<file path="config.mk">
export PLATFORM = ihp-sg13g2
export DESIGN_NAME = ifu
export DESIGN_NICKNAME = d
export VERILOG_FILES = /design/src/rtl/ifu_pkg.sv /design/src/rtl/ifu.sv
export SDC_FILE = /design/constraint.sdc
export NUM_CORES = 1
export LEC_CHECK = 0
export BUFFER_PORTS_ARGS = -buffer_cell sg13g2_buf_4
export CORE_MARGIN = 24
export CORE_UTILIZATION = 45
export CTS_BUF_LIST = sg13g2_buf_4
export CTS_CLUSTER_SIZE = 4
export DETAILED_ROUTE_END_ITERATION = 10
export PLACE_DENSITY = 0.72
export SLEW_MARGIN = 10
export SYNTH_ARGS = -nofsm -noshare
export SYNTH_HDL_FRONTEND = slang
export SYNTH_SLANG_ARGS = --single-unit
</file>
<file path="constraint.sdc">
create_clock -name clk -period 1.4 [get_ports clk]
set_input_delay 0.07 -clock clk [delete_from_list [all_inputs] [get_ports clk]]
set_output_delay 0.07 -clock clk [all_outputs]
set_load 0.02 [all_outputs]
</file>
<file path="src/rtl/ifu_pkg.sv">
`default_nettype none
// ============================================================================
//  Module      : ifu_pkg
//  Description : Shared types and constants for the instruction fetch unit.
//                Holds the fetch FSM state encoding, the sequential PC step
//                and the default reset PC.
//  Revision    : 1.0 - initial release
// ============================================================================
package ifu_pkg;

    // Fetch FSM states
    typedef enum logic [1:0] {
        IDLE = 2'd0,
        REQ  = 2'd1,
        WAIT = 2'd2,
        HOLD = 2'd3
    } ifu_state_e;

    localparam logic [31:0] PC_STEP          = 32'd4;
    localparam logic [31:0] DEFAULT_RESET_PC = 32'h8000_0000;

endpackage : ifu_pkg
`default_nettype wire

</file>
<file path="src/rtl/ifu.sv">
`default_nettype none
// ============================================================================
//  Module      : ifu
//  Description : Instruction fetch unit. Owns the fetch PC, issues one word
//                read at a time on a valid/ready request bus, and hands each
//                returned word to the core on a valid/ready handshake.
//                Redirects from the core replace the fetch PC and kill any
//                read already in flight.
//  Ports       : clk, rst                        - clock, sync active-high reset
//                redirect_valid/redirect_pc      - core fetch redirect
//                mem_req_valid/ready/addr        - memory read request
//                mem_resp_valid/data             - memory read response
//                inst_valid/ready, inst, inst_pc - instruction to the core
//  Revision    : 1.0 - initial release
// ============================================================================
module ifu
    import ifu_pkg::*;
#(
    parameter int                ADDR_W   = 32,
    parameter logic [ADDR_W-1:0] RESET_PC = ADDR_W'(DEFAULT_RESET_PC)
) (
    input  logic              clk,
    input  logic              rst,
    input  logic              redirect_valid,
    input  logic [ADDR_W-1:0] redirect_pc,
    output logic              mem_req_valid,
    input  logic              mem_req_ready,
    output logic [ADDR_W-1:0] mem_req_addr,
    input  logic              mem_resp_valid,
    input  logic [31:0]       mem_resp_data,
    output logic              inst_valid,
    input  logic              inst_ready,
    output logic [31:0]       inst,
    output logic [ADDR_W-1:0] inst_pc
);

    ifu_state_e        r_state;
    logic [ADDR_W-1:0] r_fetch_pc;
    logic              r_kill;      // the outstanding read belongs to a stale PC
    logic [31:0]       r_inst;
    logic [ADDR_W-1:0] r_inst_pc;

    always_ff @(posedge clk) begin
        if (rst) begin
            r_state    <= IDLE;
            r_fetch_pc <= RESET_PC;
            r_kill     <= 1'b0;
            r_inst     <= 32'd0;
            r_inst_pc  <= '0;
        end else begin
            case (r_state)
                IDLE: begin
                    if (redirect_valid) r_fetch_pc <= redirect_pc;
                    r_state <= REQ;
                end
                REQ: begin
                    // The address may move while waiting for ready; memory
                    // only samples it on the handshake cycle.
                    if (redirect_valid) r_fetch_pc <= redirect_pc;
                    if (mem_req_ready) begin
                        r_state <= WAIT;
                        // Request was issued with the old PC: its data must die.
                        r_kill  <= redirect_valid;
                    end
                end
                WAIT: begin
                    if (mem_resp_valid) begin
                        if (r_kill || redirect_valid) begin
                            r_kill  <= 1'b0;
                            r_state <= REQ;
                            if (redirect_valid) r_fetch_pc <= redirect_pc;
                        end else begin
                            r_inst    <= mem_resp_data;
                            r_inst_pc <= r_fetch_pc;
                            r_state   <= HOLD;
                        end
                    end else if (redirect_valid) begin
                        r_kill     <= 1'b1;
                        r_fetch_pc <= redirect_pc;
                    end
                end
                HOLD: begin
                    // Redirect wins over sequential advance.
                    if (redirect_valid) begin
                        r_fetch_pc <= redirect_pc;
                        r_state    <= REQ;
                    end else if (inst_ready) begin
                        r_fetch_pc <= r_fetch_pc + ADDR_W'(PC_STEP);
                        r_state    <= REQ;
                    end
                end
                default: r_state <= IDLE;
            endcase
        end
    end

    assign mem_req_valid = (r_state == REQ);
    assign mem_req_addr  = {r_fetch_pc[ADDR_W-1:2], 2'b00};
    assign inst_valid    = (r_state == HOLD);
    assign inst          = r_inst;
    assign inst_pc       = r_inst_pc;

    // Request address is always word aligned.
    a_addr_aligned : assert property (@(posedge clk) disable iff (rst)
        mem_req_addr[1:0] == 2'b00);

    // An offered instruction must not change until taken or redirected.
    a_inst_stable : assert property (@(posedge clk) disable iff (rst)
        (inst_valid && !inst_ready && !redirect_valid) |=> ($stable(inst) && $stable(inst_pc)));

    // Memory may only respond while a read is outstanding.
    a_resp_in_wait : assert property (@(posedge clk) disable iff (rst)
        mem_resp_valid |-> (r_state == WAIT));

endmodule : ifu
`default_nettype wire

</file>
# [After elaboration in Yosys (flattened, before gate mapping)]
# Index checks and enable logic that the tools add are counted.
[op_classes] add_sub_neg=1 eq_ne=8 n_mux=17 bitwise_logic=1 reduce_logical=8
[op_table] op="$mux W32" n=5
[op_table] op="$pmux W32 S3" n=1
[op_table] op="$add A32 B3 Y32 const B" n=1
[op_table] op="$mux W2" n=5
[op_table] op="$pmux W2 S4" n=1
[op_table] op="$ne A3 B3 Y1 const B" n=2
[op_table] op="$reduce_and A3 Y1" n=2
[op_table] op="$eq A2 B2 Y1 const B" n=2
[op_table] op="$mux W1" n=4
[op_table] op="$reduce_and A4 Y1" n=1
[op_table] op="$ne A3 B2 Y1 const B" n=1
[op_table] op="$eq A2 B1 Y1 const B" n=1
[op_table] op="$logic_not A2 Y1" n=1
[op_table] op="$ne A2 B1 Y1 const B" n=1
[op_table] op="$ne A2 B2 Y1 const B" n=1
[op_table] op="$pmux W1 S2" n=1
[op_table] op="$reduce_and A2 Y1" n=1
[op_table] op="$reduce_bool A2 Y1" n=1
[op_table] op="$reduce_or A2 Y1" n=1
[op_table] op="$logic_or A1 B1 Y1" n=1
[op_table] op="$not A1 Y1" n=1
[word_totals] ff_bits=99 inputBits=70 output_inout_bits=98 elab_cells=40

# [Logic depth before layout (Yosys ltp)]
# Gate-level depths: netlist of run 1.
[depth] word_depth=4 ltp_mapped=8 ltp_nobuf=5

# [Worst setup path before layout of run 1]
# OpenSTA, ideal clock, no wires.
[synth_path] kind="register to register" start="register r_fetch_pc[12]" end="register r_fetch_pc[24]" setup_ps=128 arrival_ps=1086 required_time_ps=1272 slack_ps=186 stages_incl_launch_ff=8 n_path_buf=2 synth_period_minus_slack_ps=1214 path_cell_list="dfrbpq_1 nand4_1 buf_1 or4_1 buf_2 nor4_1 xnor2_1 a21oi_1"
[synth_between] elab_chain_len=4
[synth_rtl] element="from (decl)" line="ifu.sv:38" source="logic [ADDR_W-1:0] r_fetch_pc;"
[synth_rtl] element="from (signal assigned)" line="ifu.sv:53" source="if (redirect_valid) r_fetch_pc <= redirect_pc;"
[synth_rtl] element="from (signal assigned)" line="ifu.sv:59" source="if (redirect_valid) r_fetch_pc <= redirect_pc;"
[synth_rtl] element="from (signal assigned)" line="ifu.sv:71" source="if (redirect_valid) r_fetch_pc <= redirect_pc;"
[synth_rtl] element="$add A32 B3 Y32" line="ifu.sv:88" source="r_fetch_pc <= r_fetch_pc + ADDR_W'(PC_STEP);"
[synth_rtl] element="$mux W32" line="ifu.sv:87" source="end else if (inst_ready) begin"
[synth_rtl] element="$mux W32" line="ifu.sv:84" source="if (redirect_valid) begin"
[synth_rtl] element="$pmux W32 S3" line="ifu.sv:51" source="case (r_state)"
# Every way passes these cells. The select of a mux whose other input is x is not followed.
# A chain may end at the register's enable or synchronous reset.

# [Worst setup path after layout of run 1]
[layout_path] start="register r_fetch_pc[15]" end="register r_fetch_pc[23]"
# Same word-level chain as after synthesis.

==> results of run 1 <==
-- cell usage in the layout, fill, tap and decap left out, drive strengths merged --
| cell type | instances |
|---|---|
| a21oi | 95 |
| xor2 | 11 |
| nor2 | 21 |
| nor3 | 16 |
| nand3 | 12 |
| nor4 | 6 |
| tielo | 2 |
| nand3b | 1 |
| xnor2 | 6 |
| buf | 263 |
| inv | 26 |
| nand2b | 4 |
| and4 | 4 |
| dfrbpq | 99 |
| a221oi | 5 |
| nor2b | 3 |
| nand4 | 12 |
| or4 | 2 |
| nand2 | 148 |
| a22oi | 1 |
| and2 | 10 |
| dlygate4sd3 | 61 |
| a21o | 3 |
| tiehi | 99 |
| or2 | 3 |
| o21ai | 26 |
| and3 | 4 |
-- kinds of logic after synthesis --
| group | count (synthesis) |
|---|---|
| and+or+nand+nor | 246 |
| AOI/OAI and AO/OA | 130 |
| DFF | 99 |
| other | 2 |
| buffers and inverters | 91 |
| xor gates and xnor gates | 17 |
-- flip-flops by register name, indices dropped and copies added (netlist names) --
| signal | count |
|---|---|
| r_kill | 1 |
| inst | 32 |
| inst_pc | 32 |
| r_fetch_pc | 32 |
| r_state | 2 |
-- report_power, final --
group,switching [W],internal (W)
sequential,0.0000477,0.00389
combinational,0.000281,0.000322
clock,0.000651,0.000473
-- cells in the mapped netlist, types with 4 or more instances --
| cell type | number |
|---|---|
| buf_1 | 59 |
| buf_2 | 16 |
| and2_1 | 10 |
| o21ai_1 | 26 |
| nor2_1 | 21 |
| nand2b_1 | 4 |
| nand3_1 | 12 |
| a21oi_1 | 95 |
| inv_1 | 13 |
| a221oi_1 | 5 |
| xnor2_1 | 6 |
| dfrbpq_1 | 99 |
| and4_1 | 4 |
| and3_1 | 4 |
| nor3_1 | 15 |
| xor2_1 | 11 |
| nand4_1 | 12 |
| nand2_1 | 148 |
-- worst max path at each step --
stage               slack, ns                         from                          end
floorplan                0.19  r_fetch_pc[12]$_SDFFE_PP0P_  r_fetch_pc[24]$_SDFFE_PP0P_
global placement         0.11   r_fetch_pc[8]$_SDFFE_PP0P_  r_fetch_pc[26]$_SDFFE_PP0P_
detailed placement       0.05   r_fetch_pc[8]$_SDFFE_PP0P_  r_fetch_pc[26]$_SDFFE_PP0P_
CTS                      0.03   r_fetch_pc[8]$_SDFFE_PP0P_  r_fetch_pc[26]$_SDFFE_PP0P_
global route            0.003      r_state[0]$_SDFFE_PP0P_        inst[25]$_SDFFE_PP0P_
finish                   0.11  r_fetch_pc[15]$_SDFFE_PP0P_  r_fetch_pc[23]$_SDFFE_PP0P_
-- final cells by class --
cell class	count	area [µm²]	area share [%]
multi-input combinational	393	3520	26.0
timing repair buffer	307	4050	29.9
clock inverter	13	70.8	0.522
sequential	99	4850	35.8
tie	101	733	5.41
clock buffer	17	247	1.82
inverter	13	70.8	0.522
-- metal layers --
metal	GRT usage (%)	vias to the layer above
Metal4	0.148	0
Metal3	13.2	102
Metal5	0	-
Metal2	24.5	2241
Metal1	-	2605
-- worst max-delay path: cells and delay by family, from the launching register on --
family	cells	cell delay [ns]
flip-flops	1	0.27
AND/OR/NAND/NOR	5	0.92
-- stage by stage --
step	total power [W]	hold WS [ns]	instances	util (%)
global route	0.00586	0.00359	943	70.1
global placement	0.00447	0.240	849	63.0
floorplan	0.00423	0.176	684	-
CTS	0.00568	0.00429	938	69.6
detailed placement	0.00448	0.246	849	63.0
finish	0.00567	0.0279	943	70.1
-- timing repair --
item                       4_1_cts  5_1_grt
hold endpoints to repair        59        2
setup endpoints to repair        0       28
resized for setup                0        8
hold buffers                    59        2
setup buffers                    0        3
==> flow_summary.toml, run 1 <==
[outcome]
status = "complete, but fails checks"
violations = "fanout limit"

[route]
drc = 0
wl_metal3_um = 10000
wirelength_um = 24300
dr.max_layer_used = "Metal4"
drtPass1Iterations = 4
drtAntennaViolNets = 0
wl_metal4_um = 658
drt-initial-drc-count = 327
wl_per_cell_um = 25.8
wl_metal2_um = 13700
vias = 4948
routed_via_density = 5.25

[worst_setup_path]
critPathArrivalTime_ns = 1.47
rr_worst_depth = 5
regToRegSetupSlack_ns = 0.11
reg2reg_to = "r_fetch_pc[23]$_SDFFE_PP0P_"
slowest_stage = "and4_2"
timing.rr.start = "r_fetch_pc[15]$_SDFFE_PP0P_"
setup.worst_path.class = "reg2reg"
startpoint_type = "flip-flop"
path_cells = "and4_2, nand2_1, nor3_1, and4_1, nor3_1"
cp.required_ns = 1.58
cp_max_fo = 7
crit_path_frequent_cell = "nor3_1"
setup.worst_path.end_class = "flip-flop"
critPathMaxStageDelay_ns = 0.29

[yosys]
ys_types = 30
synthCells = 585
synth_comb_area_leader = "simple AND/OR/NAND/NOR gates"
synthXorXnorAreaFrac_pct = 2.71
syn_area_um2 = 9090
syn_avg_cell_area_um2 = 15.5
synth_compound_area_share_pct = 13.4
synth_flop_cell = "dfrbpq_1"
yosysWarningCount = 1
synth_area_leaders = "dfrbpq_1 53%, nand2_1 12%, a21oi_1 9.5%"
synth-seq-area-share_pct = 53.3
synth_top_area_share_pct = 53.3
synth_simple_gate_area_share_pct = 22.5
ys_ff_latch = 99
synth_top_area_cell = "dfrbpq_1"
muxShareOfSynthArea_pct = 0

[sta]
finalSetupViolations = 0
fin_skew_ns = 0.0127
final.setup.worst_slack_ns = 0.110
min_period_ns = 1.29
drv_fanout = 1
relSlewSlack_pct = 87.7
finalCritPeriodShare_pct = 92.2
fin_setup_tns_ns = 0
tightest_slew_ns = 0.308
hold_viol_final = 0
rsz0062_at_grt = "false"
drv_slew = 0
fmax_mhz = 775

[floorplanning]
core_area_um2 = 19300
die_area_um2 = 36200
placementRows = 36
die_h_um = 190
io_pins = 168
die_w_um = 190
start_util_pct = 47.0
taps = 0

[worst_hold_path]
hp-class = "in2reg"
whs_path_depth = 3
hp-start = "mem_resp_valid"
min_to = "r_state[0]$_SDFFE_PP0P_"

[final_layout]
final_cell_area_um2 = 13500
final_nets = 1002
drive_gt1_share_pct = 21.4
areaGrowthSynthToFinish_pct = 49.0
diodes = 0
fill_cells = 921

[placed_design]
numPortBuffers = 165
routabilityCongestion = 0.564
dpl.hpwl_um = 19000
postPlaceCellArea_um2 = 12200
post-place-ws_ns = 0.0527

[global_route]
globalRouteOverflowTotal = 0
grt_max_degree = 17
first_global_vias = 5132
antenna_found_initial = 0
grt_use_total_pct = 9.14
grt_first_pass_wirelength_um = 37200

[pwr]
max-vdd-ir-drop_uv = 5080
p_per_area_nw_per_um2 = 418
leakage_nw = 460

[clocking]
cts_sinks = 99
clk_pin_slew_ns = 0.05
cts_root_buffer = "buf_4"
cts_made_buffers = 17
cts_tree = "built"
cts_max_level = 4
clk_latency_ns = 0.30
clk_path_buf_depth = 2

[flow_run]
drv_cap = 0
No activity file was read; power rests on OpenSTA's default activity.
==> inputs of run 2 (changes only) <==
--- a/config.mk
+++ b/config.mk
@@ -5,6 +5,7 @@
 export SDC_FILE = /design/constraint.sdc
 export NUM_CORES = 1
 export LEC_CHECK = 0
+export ABC_AREA = 1
 export BUFFER_PORTS_ARGS = -buffer_cell sg13g2_buf_4
 export CORE_MARGIN = 24
 export CORE_UTILIZATION = 45
@@ -12,6 +13,7 @@
 export CTS_CLUSTER_SIZE = 4
 export DETAILED_ROUTE_END_ITERATION = 10
 export PLACE_DENSITY = 0.72
+export SKIP_CTS_REPAIR_TIMING = 1
 export SLEW_MARGIN = 10
 export SYNTH_ARGS = -nofsm -noshare
 export SYNTH_HDL_FRONTEND = slang
==> flow_summary.toml, run 2 <==
[sta]
relSlewSlack_pct = 90.4
drv_fanout = 1
finalSetupViolations = 17
fin_skew_ns = 0.00732
final.setup.worst_slack_ns = -0.605
fin_setup_tns_ns = -6.89
hold_viol_final = 0
fmax_mhz = 499
tightest_slew_ns = 0.242
finalCritPeriodShare_pct = 143
min_period_ns = 2.00
drv_slew = 0
rsz0062_at_grt = "true"

[pwr]
p_sw_share_pct = 20.6
clock_power_share_pct = 17.5
power.total_w = 0.00642
p_switching_w = 0.00132
max-vdd-ir-drop_uv = 5010
comb_power_share_pct = 17.4
seq_power_share_pct = 65.1
p_per_area_nw_per_um2 = 476
cellInternalPower_w = 0.00510
leakage_nw = 462

[worst_setup_path]
setup.worst_path.end_class = "flip-flop"
setup.worst_path.class = "reg2reg"
crit_path_end = "r_fetch_pc[28]$_SDFFE_PP0P_"
cp.depth = 16
crit_family = "simple AND/OR/NAND/NOR gates"
crit_start = "r_fetch_pc[4]$_SDFFE_PP0P_"
critPathMaxStageDelay_ns = 0.19
timing.rr.start = "r_fetch_pc[4]$_SDFFE_PP0P_"
regToRegSetupSlack_ns = -0.60
critPathArrivalTime_ns = 2.18
reg2reg_to = "r_fetch_pc[28]$_SDFFE_PP0P_"
critPathBufInv = 1
cp.required_ns = 1.58
rr_worst_depth = 16
cp_max_fo = 7
startpoint_type = "flip-flop"
slowest_stage = "dfrbpq_2"
path_cells = "nand3_1, nor3_2, nand4_1, nor3_2, nand4_1, nor3_2, nand4_1, nor2_2, nand2_2, nor2b_2, buf_1, nand3_1, nand2_1, nand2_1, nand2_1, a21oi_1"

[route]
wirelength_um = 23800
vias = 4992
drc = 0
wl_per_cell_um = 24.3
drtPass1Iterations = 4
drt-initial-drc-count = 270
drtAntennaViolNets = 0
routed_via_density = 5.10

[floorplanning]
placementRows = 36
die_h_um = 190
die_w_um = 190
taps = 0
die_area_um2 = 36100
core_area_um2 = 19300
io_pins = 168
start_util_pct = 47.1

[yosys]
ys_types = 28
ys_top_cells_by_count = "105 x o21ai_1, 101 x inv_1, 99 x a21oi_1, 99 x dfrbpq_1, 70 x buf_1"
synth_flop_cell = "dfrbpq_1"
yosysWarningCount = 1
synth_top_area_cell = "dfrbpq_1"
synthCells = 608
synth-seq-area-share_pct = 53.5
syn_avg_cell_area_um2 = 14.9
synth_most_common_cell = "o21ai_1"
syn_area_um2 = 9070
synth_area_leaders = "dfrbpq_1 53%, o21ai_1 11%, a21oi_1 9.9%"
ys_ff_latch = 99
synth_top_area_share_pct = 53.5

[clocking]
clk_path_buf_depth = 2
clk_latency_ns = 0.30
clk_pin_slew_ns = 0.05
cts_sinks = 99
cts_tree = "built"
cts_root_buffer = "buf_4"
cts_max_level = 4
cts_made_buffers = 17

[final_layout]
final_cells = 978
final_cell_mix = "184 x buf_4, 114 x inv_1, 105 x o21ai_1"
final_nets = 1037
areaGrowthSynthToFinish_pct = 48.8
diodes = 0
drive_gt1_share_pct = 22.1
final_cell_area_um2 = 13500
final_common_cell = "buf_4"

[placed_design]
dpl.hpwl_um = 18700
routabilityCongestion = 0.597
dp_cells = 902
numPortBuffers = 165
postPlaceCellArea_um2 = 12400

[global_route]
globalRouteOverflowTotal = 0
antenna_found_initial = 0
grt_max_degree = 17
first_global_vias = 4905
grt_first_pass_wirelength_um = 34000
grt_use_total_pct = 8.34

[outcome]
status = "complete, but fails checks"
violations = "fanout limit, setup timing"

[flow_run]
drv_cap = 0

[worst_hold_path]
hp-class = "in2reg"
## run 2: cell types whose count changed after synthesis, moves of 6 or more
cell	delta
nor3_1	-9
buf_1	+11
nand4_1	-8
buf_2	-15
nand3_1	-7
a21o_1	+6
inv_1	+88
nand2_1	-99
and2_1	-8
o21ai_1	+79
nand2b_1	+6
nor2_1	-10
xor2_1	-9
## run 2: per-layer routing
layer	vias up	wire length [µm]	part of all wire [%]	track usage (%)
Metal5	-	0	0	0
Metal4	0	425	1.8	0
Metal3	94	10700	45	13.7
Metal2	2241	12600	53	20.3
Metal1	2657	-	-	-
## run 2: cell families (layout without fill, tap and decap cells)
kind of cell / count (synthesis) / after routing / synth area share [%]
compound gates: 222 / 222 / 23.1
buf+inv: 173 / 444 / 12.0
simple gates: 101 / 101 / 9.49
flops: 99 / 99 / 53.5
xor+xnor: 11 / 11 / 1.76
other cells: 2 / 101 / 0.160
## run 2: how the worst min path moves through the flow
stage / from / endpoint / slack (ns) / cells after the start
CTS: rst / r_fetch_pc[14]$_SDFFE_PP0P_ / -0.1 / 2
finish: mem_resp_data[10] / inst[10]$_SDFFE_PP0P_ / 0.002 / 3
global placement: rst / r_fetch_pc[15]$_SDFFE_PP0P_ / 0.22 / 2
floorplan: redirect_pc[0] / r_fetch_pc[0]$_SDFFE_PP0P_ / 0.17 / 2
global route: redirect_pc[9] / r_fetch_pc[9]$_SDFFE_PP0P_ / 0.0002 / 3
detailed placement: rst / r_fetch_pc[14]$_SDFFE_PP0P_ / 0.23 / 2
## run 2: power groups by stage
stage	registers, W	clock network [W]	logic [W]
final	0.00418	0.00112	0.00112
after global routing	0.00419	0.00128	0.00122
after CTS	0.00418	0.00116	0.00103
after detailed placement	0.00424	0	0.00103
after global placement	0.00423	0	0.00100
after floorplan	0.00429	0	0.000454
## run 2: layout make-up
| type | count | area (µm²) |
|---|---|---|
| flip-flops and latches | 99 | 4860 |
| clock buffers | 17 | 247 |
| inverters | 101 | 550 |
| clock inverters | 13 | 70.8 |
| tie cells | 101 | 733 |
| fillers | 914 | 5770 |
| multi-input cells | 334 | 3140 |
| repair buffers | 313 | 3900 |
## run 2: worst reg2reg max path, stage by stage (launching register included)
cell and delay, ns:
dfrbpq_2 0.19, nand3_1 0.11, nor3_2 0.11, nand4_1 0.16, nor3_2 0.13, nand4_1 0.17, nor3_2 0.11, nand4_1 0.16
nor2_2 0.10, nand2_2 0.07, nor2b_2 0.16, buf_1 0.12, nand3_1 0.08, nand2_1 0.05, nand2_1 0.05, nand2_1 0.04
a21oi_1 0.06
## run 2: metrics by stage
step	utilization, %	hold WS, ns	setup WS, ns
after floorplan	-	0.174	-0.717
after global placement	64.4	0.225	-0.504
after detailed placement	64.5	0.227	-0.568
after CTS	66.1	-0.0996	-0.590
after global routing	70.0	0.000217	-0.828
final	70.0	0.00244	-0.605
